**src/rtl/sec_pkg.sv**
```systemverilog
// Shared definitions for the clock/calendar chain: seconds-stage constants
// and the edit-item select encoding used by every stage.
package sec_pkg;

    localparam int SEC_W   = 6;
    localparam int SEC_MAX = 59;

    // Which stage the up/down edit controls currently act on.
    typedef enum logic [2:0] {
        SEL_SEC  = 3'b000,
        SEL_MIN  = 3'b001,
        SEL_HOUR = 3'b010,
        SEL_DATE = 3'b011,
        SEL_NONE = 3'b111
    } sel_item_e;

endpackage : sec_pkg

```
**src/rtl/mod_n_updown.sv**
```systemverilog
// Generic wrap-around up/down counter over 0..MAX with synchronous clear.
// Out-of-range values recover on the next step: an increment loads 0 and a
// decrement loads MAX. The terminal flag is exact, so an out-of-range value
// never reports terminal.
module mod_n_updown #(
    parameter int W   = 6,
    parameter int MAX = 59
) (
    input  logic         clk,
    input  logic         clear,
    input  logic         inc,
    input  logic         dec,
    output logic [W-1:0] count,
    output logic         terminal
);

    localparam logic [W-1:0] MAX_V = W'(MAX);
    localparam logic [W-1:0] ONE_V = W'(1);

    logic [W-1:0] count_d;
    logic [W-1:0] count_q;

    // Next-count: step up or down with wrap; simultaneous requests hold.
    always_comb begin
        // NOTE: the default assignment first means every path drives count_d, so no latch is inferred.
        count_d = count_q;
        if (inc && !dec) begin
            count_d = (count_q >= MAX_V) ? '0 : count_q + ONE_V;
        end else if (dec && !inc) begin
            count_d = ((count_q == '0) || (count_q > MAX_V)) ? MAX_V : count_q - ONE_V;
        end
    end

    // Count register with synchronous clear.
    always_ff @(posedge clk) begin
        // NOTE: non-blocking assignment keeps every flop sampling pre-edge values, avoiding simulation races.
        if (clear) begin
            count_q <= '0;
        end else begin
            count_q <= count_d;
        end
    end

    assign count    = count_q;
    assign terminal = (count_q == MAX_V);

endmodule : mod_n_updown

```
**src/rtl/sec_counter.sv**
```systemverilog
// Seconds stage of the clock/calendar chain. Counts 0..MAX_VAL on enabled
// 1 Hz ticks in run mode, steps with up/down in seconds-edit mode, and
// strobes carry_out for the minute stage on the run-mode 59->0 rollover.
// Build option: define SEC_EDIT_EDGE_EN to make up/down step once per press
// (rising edge) instead of once per cycle held.
module sec_counter
    import sec_pkg::*;
#(
    parameter int MAX_VAL = SEC_MAX,
    parameter int CNT_W   = SEC_W
) (
    input  logic             clk_1Hz,
    input  logic             rst,
    input  logic             en_1,
    input  logic             up,
    input  logic             down,
    input  logic [2:0]       select_item,
    output logic [CNT_W-1:0] sec_bin,
    output logic             carry_out
);

    logic edit;
    logic run;
    logic up_step;
    logic down_step;
    logic cnt_inc;
    logic cnt_dec;
    logic at_max;

    assign edit = (select_item == SEL_SEC);
    assign run  = !edit;

`ifdef SEC_EDIT_EDGE_EN
    logic up_d;
    logic up_q;
    logic down_d;
    logic down_q;

    // Previous-cycle copies of the edit requests for rising-edge detection.
    always_comb begin
        up_d   = up;
        down_d = down;
    end

    // Edge-detect registers, cleared by reset so a held button after reset counts as a fresh press.
    always_ff @(posedge clk_1Hz) begin
        if (rst) begin
            up_q   <= 1'b0;
            down_q <= 1'b0;
        end else begin
            up_q   <= up_d;
            down_q <= down_d;
        end
    end

    assign up_step   = up && !up_q;
    assign down_step = down && !down_q;
`else
    assign up_step   = up;
    assign down_step = down;
`endif

    // Step requests: ticks drive the counter in run mode, edit controls in edit mode.
    always_comb begin
        cnt_inc = 1'b0;
        cnt_dec = 1'b0;
        if (run) begin
            cnt_inc = en_1;
        end else if (up_step && !down_step) begin
            cnt_inc = 1'b1;
        end else if (down_step && !up_step) begin
            cnt_dec = 1'b1;
        end
    end

    mod_n_updown #(
        .W   (CNT_W),
        .MAX (MAX_VAL)
    ) u_count (
        .clk      (clk_1Hz),
        .clear    (rst),
        .inc      (cnt_inc),
        .dec      (cnt_dec),
        .count    (sec_bin),
        .terminal (at_max)
    );

    // High during the cycle whose edge performs the run-mode rollover.
    assign carry_out = !rst && run && en_1 && at_max;

endmodule : sec_counter

```
**config.mk**
```make
export PLATFORM = ihp-sg13g2
export DESIGN_NAME = sec_counter
export DESIGN_NICKNAME = d
export VERILOG_FILES = /design/src/rtl/sec_pkg.sv /design/src/rtl/mod_n_updown.sv /design/src/rtl/sec_counter.sv
export SDC_FILE = /design/constraint.sdc
export NUM_CORES = 1
export LEC_CHECK = 0
export ABC_AREA = 1
export BUFFER_PORTS_ARGS = -buffer_cell sg13g2_buf_4
export CAP_MARGIN = 5
export CORE_AREA = 24 24 87 90
export CTS_CLUSTER_SIZE = 6
export DETAILED_ROUTE_END_ITERATION = 10
export DIE_AREA = 0 0 111 114
export PLACE_DENSITY = 0.5
export SYNTH_ARGS = -nofsm -noshare
export SYNTH_HDL_FRONTEND = slang
export SYNTH_SLANG_ARGS = --single-unit
```
**constraint.sdc**
```tcl
create_clock -name clk_1Hz -period 1.23 [get_ports clk_1Hz]
set_input_delay 0.0615 -clock clk_1Hz [delete_from_list [all_inputs] [get_ports clk_1Hz]]
set_output_delay 0.0615 -clock clk_1Hz [all_outputs]
set_load 0.05 [all_outputs]
```
# --- Yosys cells after proc, flatten, opt, wreduce, memory -nomap -nowiden ---
# Cells that the tools add are included.
totals:
  regBits: 6
  in_bits: 8
  output_inout_bits: 7
classes:
  add_sub_neg: 2
  n_lt_le_gt_ge: 2
  eq_ne: 1
  mux: 9
  reduce_logical: 17
ops:
  columns: ["operator", "count"]
  rows:
  - ["two-way mux 6 bit", 4]
  - ["logical AND 1 bit", 7]
  - ["adder 6 x 1 -> 6 bit, second input constant", 1]
  - ["== test 6 bit, second input constant", 1]
  - [">= comparator 6 bit, second input constant", 1]
  - ["> comparator 6 bit, second input constant", 1]
  - ["logical NOT 1 bit", 6]
  - ["logical NOT 6 bit", 1]
  - ["subtractor 6 x 1 -> 6 bit, second input constant", 1]
  - ["two-way mux 1 bit", 5]
  - ["logical NOT 3 bit", 1]
  - ["nonzero test 2 bit", 1]
  - ["logical OR 1 bit", 1]

# --- Logic depth before layout (Yosys ltp) ---
# Gate-level depths: netlist of the first run.
logic_depth:
  ltp_word: 8
  ltp_mapped: 10
  ltp_nobuf: 10

# --- By module ---
# Synthesis of the first run repeated with hierarchy kept, for this count alone.
unflattened:
  hier_cells: 85
  hier_area_um2: 981.6
by_module_without_submodules:
  columns: ["module", "instances", "cells_each", "area_each_um2", "seq_area_each_um2"]
  rows:
  - ["mod_n_updown", 1, 73, 869.1, 293.9]
  - ["sec_counter", 1, 12, 112.5, 0.0]

# --- Least setup slack after synthesis of the first run ---
# No wires, ideal clock.
synth_timing:
  path_kind: "reg-to-output"
  from: "reg u_count.count_q[3], in the netlist u_count.count[3]"
  to: "out carry_out"
  arrival_ns: 1.159
  required_ns: 1.168
  slack_ns: 0.010
  stages_incl_launch_ff: 5
  n_path_buf: 0
  path_cell_list: "dfrbpq_1 > inv_1 > nor3_1 > inv_1 > nor3_1"
synth_between:
  elab_chain_cells: 2
synth_rtl:
  columns: ["element", "line", "text"]
  rows:
  - ["from (decl)", "mod_n_updown.sv:21", "logic [W-1:0] count_q;"]
  - ["from (signal assigned)", "mod_n_updown.sv:40", "count_q <= count_d;"]
  - ["== test 6 bit", "mod_n_updown.sv:45", "assign terminal = (count_q == MAX_V);"]
  - ["logical AND 1 bit", "sec_counter.sv:89", "assign carry_out = !rst && run && en_1 && at_max;"]
  - ["to (decl)", "sec_counter.sv:19", "output logic carry_out"]
# No other way between the ends.

# --- Worst setup path after layout of the first run ---
layout_timing:
  from: "reg u_count.count_q[4], in the netlist u_count.count[4]"
  to: "out carry_out"
# The elaborated chain is that of the path after synthesis.

==> results of run 1 <==
-- power by group --
| group | internal (mW) | switching, mW | total (mW) |
|---|---|---|---|
| combinational | 0.0645 | 0.0943 | 0.159 |
| sequential | 0.284 | 0.0150 | 0.299 |
| clock | 0.0480 | 0.0472 | 0.0954 |
-- path summary, 6_finish.rpt --
| check | slack (ns) | endpoint | depth (start not counted) |
|---|---|---|---|
| worst min register to register | 0.40 | u_count.count[5] | 2 |
| worst min-delay path | 0.04 | u_count.count[1] | 2 |
| worst max register to register | 0.23 | u_count.count[2] | 7 |
| worst max-delay path | 0.18 | carry_out | 5 |
-- Yosys cell counts --
cell      instances  area, um2
dfrbpq_1          6      293.9
inv_8             1      18.14
xnor2_1           3      43.55
inv_2             2      14.52
nor3_2            3      48.99
inv_1             9      48.99
o21ai_1           8      72.58
nor3_1            5      45.36
inv_4             1      10.89
nand3_1           2      18.14
tiehi             1      7.258
nand2_1           7      50.80
nand2_2           3      32.66
or2_1             1      9.072
nand2b_1          2      18.14
a21oi_1           6      54.43
nor2_1           16      116.1
nand4_1           3      32.66
nor2_2            2      21.77
-- critical path, delay by kind of cell, from the launching register on --
kind	cells	cell delay, ns
buffers and inverters	3	0.28
flip-flops	1	0.25
AND/OR/NAND/NOR	2	0.30
-- logic make-up (layout without fill, tap and decap cells) --
| group | count (synthesis) | count (layout) | share of synthesized area (%) |
|---|---|---|---|
| simple gates | 44 | 44 | 41.10 |
| buf+inv | 13 | 32 | 9.659 |
| compound gates | 14 | 14 | 13.26 |
| xor+xnor | 3 | 3 | 4.545 |
| other cells | 1 | 6 | 0.7576 |
| flops | 6 | 6 | 30.68 |
-- cell type report --
cell class / instances / area [um2]
clock buffers: 3 / 27.22
flip-flops and latches: 6 / 293.9
tie cells: 6 / 43.55
inverters: 13 / 92.53
fillers: 269 / 2564
multi-input cells: 61 / 564.3
repair buffers: 16 / 217.7
-- routing by layer --
metal | wire (um) | part of all wire (%) | vias to the layer above | global-route usage [%]
Metal5 | 0 | 0 | - | 0
Metal3 | 907 | 44 | 3 | 3.609
Metal4 | 26 | 1.3 | 0 | 0
Metal2 | 1130 | 55 | 230 | 6.672
Metal1 | - | - | 310 | -
-- stage by stage --
step | instance area (um2) | util (%) | instances | setup slack [ns]
floorplan | 994.3 | - | 86 | 0.009519
global placement | 1212 | 31.87 | 102 | 0.2207
detailed placement | 1212 | 31.87 | 102 | 0.2332
CTS | 1239 | 32.59 | 105 | 0.1771
global route | 1239 | 32.59 | 105 | 0.09373
finish | 1239 | 32.59 | 105 | 0.1829
-- placed cells by master, fill, tap and decap left out, drive strengths merged --
cell,instances
nor2,18
or2,1
buf,19
nand2,10
nand2b,2
nor3,8
xnor2,3
nand4,3
o21ai,8
nand3,2
a21oi,6
tiehi,6
inv,13
dfrbpq,6
==> summary.txt, run 1 <==
STA
  – RSZ-0062 raised after global routing: false
  – TNS Setup: 0 ns
  – Worst Skew: ~0.0095 ns
  – Hold Vio Cnt, Final: 0
  – Slew HR: between 90% and 100%
  – Tightest Pin Transition: approximately 0.23 ns
  – Hold WS: 0.04450 ns
  – Clock period minus final worst setup slack: approximately 1.0 ns
  – Setup-failing EPs final: 0
  – Fmax: between 900 and 1000 MHz
  – Max-fanout violation count: 0
  – Count of final max-slew check failures: 0
  – Final period util: between 80% and 90%

Pwr
  – Leak Pwr: between 150 and 200 nW
  – VDD IR-drop max: 2.158 mV
  – Tot Pwr: 0.5532 mW
  – PD cells: 446.4 nW/um2

Clock tree
  – Hold Buf Count CTS: 0
  – CTS Sinks: 6
  – CTS tree: done
  – Reg clk slew, reported paths: ~0.050 ns
  – TritonCTS buffer count: 3
  – Root buf cell: buf_2
  – H-tree Lvls: 1
  – CTS resizes: 0
  – Worst-Skew Late Latency: about 0.15 ns
  – Setup Buffers After CTS: 0
  – Longest Clk Path Bufs: 2

Synthesis
  – Mapped cell area: 958.0 um2
  – Synth Instances: 81
  – Syn Area/Cell: around 12 um2
  – Seq/Total Area, Yosys: a little under a third
  – Seq cells post-synth: 6
  – Post-synth cell types: 19
  – Synth warnings: 1

Floorplan
  – Core box area: approximately 3800 um2
  – Die ar.: between 10,000 and 15,000 um2
  – Starting Density: between 20% and 30%
  – # Taps: 0
  – Num rows: 16
  – Die Width: 111 um
  – Die height: about 110 um
  – # IOs: 15

Worst setup path
  – Slowest stage delay, CP: ~0.25 ns
  – Critical Path End Type: output port
  – Crit-path slowest cell: dfrbpq_1
  – Crit path from: u_count.count[4]
  – R2r startpoint: u_count.count[4]
  – Crit-path most repeated cell: nor3_1
  – Crit Path Class: reg2out
  – Data required time of the critical path: 1.17 ns
  – Critical-path cell list: inv_2 > nor3_1 > inv_1 > nor3_1 > buf_4
  – Crit path arrival time: ~0.99 ns
  – CP Max Fanout: 6
  – Startpoint Class: flop

GRT
  – Gr usage total: under 10%
  – Vias in the first global route: ~530
  – Global-route wire length before repair: roughly 3.2 mm
  – Initial antenna violation count: 0
  – Pin count of the biggest net entering global routing: 8
  – Total gr overflow: 0

Place
  – DP HPWL: approximately 1.7 mm
  – Quantity of I/O buffers inserted on ports: 14
  – GPL Wtd Cong: about 0.52

Detailed routing
  – TritonRoute pass-1 iters: 4
  – Vias: 543
  – DRT Wirelength: just over 2 mm
  – DRC errors left: 0
  – Post-route ant nets: 0
  – Detailed-route vias per instance: 5.171
  – Drt initial violations: between 40 and 50
  – WL per Instance: about 20 um

Final layout
  – Nets@finish: around 120
  – Diode count: 0
  – Area grow syn2layout: 29.36%
  – Max FFs per register: 6
  – Share of layout cells above drive strength 1: between 20% and 30%

Outcome
  – Status: finished, final reports clean

Min path
  – Worst min path class: in2reg
  – Hold Path Origin: rst

Job
  – Max-cap viol count: 0
No activity file was read; power rests on OpenSTA's default activity.
==> run 2: changes to the inputs <==
--- a/config.mk
+++ b/config.mk
@@ -9,10 +9,12 @@
 export BUFFER_PORTS_ARGS = -buffer_cell sg13g2_buf_4
 export CAP_MARGIN = 5
 export CORE_AREA = 24 24 87 90
+export CTS_BUF_LIST = sg13g2_buf_8
 export CTS_CLUSTER_SIZE = 6
 export DETAILED_ROUTE_END_ITERATION = 10
 export DIE_AREA = 0 0 111 114
-export PLACE_DENSITY = 0.5
+export PLACE_DENSITY = 0.51
 export SYNTH_ARGS = -nofsm -noshare
 export SYNTH_HDL_FRONTEND = slang
+export SYNTH_HIERARCHICAL = 1
 export SYNTH_SLANG_ARGS = --single-unit
==> summary.txt, run 2 <==
Worst setup path
  – Startpoint Class: flop
  – Reg2Reg Depth: 6
  – Crit path arrival time: between 0.9 and 1 ns
  – Data required time of the critical path: roughly 1.2 ns
  – Crit Path Class: reg2out
  – CP Max Fanout: 7
  – Critical Path End Type: output port

Final layout
  – Combined area of the multi-input logic cells: 598.8 um2
  – Diode count: 0
  – Non-Filler Instances: between 100 and 150
  – Reg area: about 290 um2
  – Area grow syn2layout: 32.35%
  – Share of layout cells above drive strength 1: a little under a quarter
  – Nets@finish: approximately 120
  – Most frequent cells in the layout: buf_4 (14), inv_1 (13), a21oi_1 (12)
  – Fill cells: 270
  – Max FFs per register: 6
  – Commonest non-fill, non-tap cell in the layout: buf_4
  – Finished Cell Area: about 1300 um2

Synthesis
  – Seq/Total Area, Yosys: about 30%
  – Synth warnings: 4
  – Largest cells by area after synthesis: dfrbpq_1 (30%), a21oi_1 (11%), inv_1 (7.2%)
  – Synth Instances: 85
  – Mapped cell area: approximately 980 um2
  – Seq cells post-synth: 6
  – Post-synth cell types: 20
  – Primary FF master, synth: dfrbpq_1
  – Syn Area/Cell: ~12 um2
  – Synth cell count leaders: inv_1 (13), a21oi_1 (12), nand2_1 (9), nor2_1 (9)
  – Area leader, netlist: dfrbpq_1
  – Count leader, synth: inv_1
  – Post-synth top area share: 29.95%

Place
  – Dpl cell area: about 1200 um2
  – Placed Cells: between 100 and 150
  – GPL Wtd Cong: roughly 0.53
  – Quantity of I/O buffers inserted on ports: 14
  – DP HPWL: between 1.5 and 2 mm

Detailed routing
  – DRT Wirelength: roughly 2.1 mm
  – DRC errors left: 0
  – Post-route ant nets: 0
  – TritonRoute pass-1 iters: 4
  – Metal2 Routed Length: around 1.1 mm
  – Vias: ~600
  – Routed wl Metal4: 48 um
  – Detailed-route vias per instance: 5.648
  – Drt initial violations: between 50 and 60
  – WL per Instance: roughly 20 um
  – Routed wl Metal3: 1.001 mm

Min path
  – Worst hold path depth: 4
  – Worst min path class: in2reg

Pwr
  – Tot Pwr: 0.7235 mW
  – Leak Pwr: ~160 nW
  – PD cells: roughly 560 nW/um2
  – VDD IR-drop max: approximately 2.8 mV

Floorplan
  – Starting Density: roughly a quarter
  – Num rows: 16
  – # IOs: 15
  – Die ar.: 12,650 um2
  – Core box area: 3803 um2
  – Die height: ~110 um
  – Die Width: around 110 um
  – # Taps: 0

Clock tree
  – Setup Buffers After CTS: 0
  – Root buf cell: buf_8
  – Hold Buf Count CTS: 0
  – Reg clk slew, reported paths: 0.02 ns
  – CTS resizes: 0
  – TritonCTS buffer count: 3
  – CTS Sinks: 6
  – H-tree Lvls: 1
  – Longest Clk Path Bufs: 2
  – Worst-Skew Late Latency: between 0.1 and 0.15 ns
  – CTS tree: done

GRT
  – Gr usage total: under 10%
  – Global-route wire length before repair: 3.520 mm
  – Total gr overflow: 0
  – Pin count of the biggest net entering global routing: 9
  – Initial antenna violation count: 0
  – Vias in the first global route: approximately 600

STA
  – Clock period minus final worst setup slack: roughly 1.0 ns
  – Setup-failing EPs final: 0
  – Final period util: 83.06%
  – Max-fanout violation count: 0
  – Worst Skew: about 0.0011 ns
  – Tightest Pin Transition: about 0.24 ns
  – Slew HR: about nine tenths
  – Count of final max-slew check failures: 0
  – Hold Vio Cnt, Final: 0
  – RSZ-0062 raised after global routing: false
  – TNS Setup: 0 ns
  – Fmax: between 900 and 1000 MHz

Job
  – Max-cap viol count: 0

Outcome
  – Status: finished, final reports clean
run 2: cell types whose count changed after synthesis, sizes merged, moves of 2 or more:
cell and change:
o21ai -2, a21oi +6, nor3 -3, nor2b +3, nand2 +2, a21o +2, nand3 +2, nor2 -7
run 2: routing by layer:
| layer | up-vias | part of all wire (%) | track usage (%) |
|---|---|---|---|
| Metal5 | - | 0 | 0 |
| Metal4 | 0 | 2.3 | 0 |
| Metal3 | 6 | 48 | 4.376 |
| Metal2 | 278 | 50 | 6.286 |
| Metal1 | 326 | - | - |
run 2: area by class of cell:
type,count,area share [%]
Clock buffer,3,5.447
Sequential cell,6,22.63
Timing Repair Buffer,15,16.20
Tie cell,6,3.352
Inverter,14,6.285
Multi-Input combinational cell,64,46.09
run 2: cells by family (layout without fill, tap and decap cells):
group	after synthesis	after routing	synth area share (%)
DFF	6	6	29.95
xor gates and xnor gates	2	2	2.958
and+or+nand+nor	41	41	37.71
buffers and inverters	14	32	8.318
other	1	6	0.7394
AOI/OAI and AO/OA	21	21	20.33
run 2: critical path, cell delays in order, from the launching register on:
cell      delay, ns
dfrbpq_1       0.24
nand3_1        0.18
nor3_1         0.12
nand2b_1       0.08
nor2_1         0.08
buf_4          0.14
run 2: stage by stage:
stage,util [%],setup slack [ns],hold WS [ns]
after detailed placement,32.30,0.1148,0.3483
after global routing,34.16,0.06961,0.2353
final,34.16,0.2083,0.2228
after CTS,34.16,0.1951,0.2200
after floorplan,-,0.1273,0.2205
after global placement,32.30,0.1597,0.3572
run 2: worst paths after layout:
path,slack [ns],end,startpoint
setup / recovery,0.21,carry_out,u_count/count[4]
setup reg to reg,0.21,u_count/count[5],u_count/count[0]
hold reg to reg,0.39,u_count/count[5],u_count/count[5]
hold / removal,0.22,u_count/count[0],rst
run 2: power by group:
part           total, mW  switching [mW]  internal (mW)
registers          0.308          0.0194          0.289
clock network      0.241          0.0621          0.179
logic              0.174           0.104         0.0708
total              0.723           0.185          0.538
==> run 3: changes to the inputs <==
==> constraint.sdc (replaced) <==
create_clock -name clk_1Hz -period 1 [get_ports clk_1Hz]
set_input_delay 0.05 -clock clk_1Hz [delete_from_list [all_inputs] [get_ports clk_1Hz]]
set_output_delay 0.05 -clock clk_1Hz [all_outputs]
set_load 0.05 [all_outputs]
==> summary.txt, run 3 (synthesis gave the netlist of run 2 again) <==
Detailed routing
  – DRT Wirelength: between 2 and 2.5 mm
  – Vias: 640
  – DRC errors left: 0
  – TritonRoute pass-1 iters: 4
  – Routed wl Metal3: roughly 1.1 mm
  – WL per Instance: about 18 um
  – Post-route ant nets: 0
  – Drt initial violations: 92
  – Detailed-route vias per instance: 5.289
  – Routed wl Metal4: between 60 and 70 um
  – Metal2 Routed Length: between 1 and 1.5 mm

STA
  – Max-fanout violation count: 0
  – Fmax: between 1000 and 1500 MHz
  – Clock period minus final worst setup slack: between 0.9 and 1 ns
  – Setup-failing EPs final: 0
  – Hold Vio Cnt, Final: 0
  – Count of final max-slew check failures: 0
  – TNS Setup: 0 ns
  – Hold WS: roughly 0.22 ns
  – RSZ-0062 raised after global routing: false
  – Slew HR: between 90% and 100%
  – Worst Skew: about 0.00067 ns
  – Final period util: 94.12%
  – Tightest Pin Transition: about 0.14 ns

Floorplan
  – Die height: about 110 um
  – Starting Density: between 20% and 30%
  – Num rows: 16
  – Die Width: around 110 um
  – # Taps: 0
  – Core box area: around 3800 um2
  – Die ar.: between 10,000 and 15,000 um2
  – # IOs: 15

Worst setup path
  – Family with the most delay on the worst path: simple AND/OR/NAND/NOR gates
  – Critical-path cell list: nor2_1 > nand2_1 > nor3_1 > inv_1 > nand2_1 > a21o_1 > a21oi_1
  – Critical Path End Type: flop
  – Data required time of the critical path: 1.00 ns
  – Slowest stage delay, CP: between 0.2 and 0.25 ns
  – Startpoint Class: flop
  – Crit-path slowest cell: dfrbpq_2
  – Crit Path Class: reg2reg
  – Crit-path most repeated cell: nand2_1
  – CP bufs+invs: 1
  – CP Max Fanout: 7
  – Crit path arrival time: 0.94 ns

Final layout
  – Area grow syn2layout: 46.21%
  – Nets@finish: 131
  – Max FFs per register: 6
  – Diode count: 0
  – Non-Filler Instances: roughly 120
  – Fill cells: between 200 and 300
  – Most frequent cells in the layout: inv_1 (13), buf_4 (13), buf_1 (13)
  – Share of layout cells above drive strength 1: roughly 30%
  – Final Util: between 30% and 40%

Clock tree
  – Worst-Skew Late Latency: ~0.12 ns
  – Hold Buf Count CTS: 0
  – CTS Sinks: 6
  – CTS tree: done
  – H-tree Lvls: 1
  – TritonCTS buffer count: 3
  – Reg clk slew, reported paths: roughly 0.020 ns
  – Longest Clk Path Bufs: 2
  – Root buf cell: buf_8

Place
  – DP HPWL: 1.855 mm
  – GPL Wtd Cong: 0.5122
  – Placed Cells: approximately 110
  – Quantity of I/O buffers inserted on ports: 14

Min path
  – Worst min path class: in2reg

GRT
  – Initial antenna violation count: 0
  – Global-route wire length before repair: 3.564 mm
  – Pin count of the biggest net entering global routing: 8
  – Vias in the first global route: roughly 600
  – Total gr overflow: 0
  – Gr usage total: 2.671%

Pwr
  – PD cells: 642.6 nW/um2
  – Tot Pwr: a little over 0.9 mW
  – VDD IR-drop max: ~3.4 mV
  – Leak Pwr: ~160 nW

Job
  – Max-cap viol count: 0

Outcome
  – Status: finished, final reports clean
## run 3: cell count changes in the layout (fill, tap and decap cells not counted), moves of 3 or more
| cell | change |
|---|---|
| nor2_2 | +3 |
| buf_1 | +12 |
| dfrbpq_2 | +5 |
| dfrbpq_1 | -5 |
| nor2_1 | -3 |
## run 3: tightest hold or removal path, delay by kind of cell
family	cells	cell delay, ns
AOI/OAI and AO/OA	2	0.09
buffers and inverters	2	0.17
## run 3: layer usage
metal	GRT usage, %	part of all wire [%]	vias up
Metal3	4.405	48	12
Metal1	-	-	355
Metal5	0	0	-
Metal2	6.556	49	273
Metal4	0	3.0	0
## run 3: worst paths after layout
path	start	to	slack, ns	cells past startpoint
min	rst	u_count/count[2]	0.22	4
min reg2reg	u_count/count[5]	u_count/count[5]	0.36	2
max reg2reg	u_count/count[0]	u_count/count[5]	0.06	7
max	u_count/count[0]	u_count/count[5]	0.06	7
## run 3: layout make-up
cell class / count / area [um2] / area share (%)
clock buffers: 3 / 70.76 / 4.930
inverters: 14 / 81.65 / 5.689
tie cells: 6 / 43.55 / 3.034
repair buffers: 28 / 315.7 / 22.00
multi-input cells: 64 / 620.5 / 43.24
flip-flops and latches: 6 / 303.0 / 21.11
## run 3: timing repair
item / in CTS / in global routing
gates resized for setup: 1 / 5
pin swaps: 0 / 3
endpoints found under the hold margin: 0 / 0
setup buffers: 0 / 4
setup endpoints to repair: 1 / 5
## run 3: per-stage QoR
| stage | setup WS, ns | cell area [um2] |
|---|---|---|
| floorplan | 0.007824 | 1029 |
| detailed placement | -0.01204 | 1306 |
| CTS | 0.002471 | 1384 |
| global route | 0.001756 | 1435 |
| global placement | -0.01015 | 1306 |
| finish | 0.05881 | 1435 |
## run 3: power breakdown
group | internal, mW | switching [mW]
Sequential | 0.360 | 0.0213
Combinational | 0.101 | 0.139
Clock | 0.220 | 0.0806
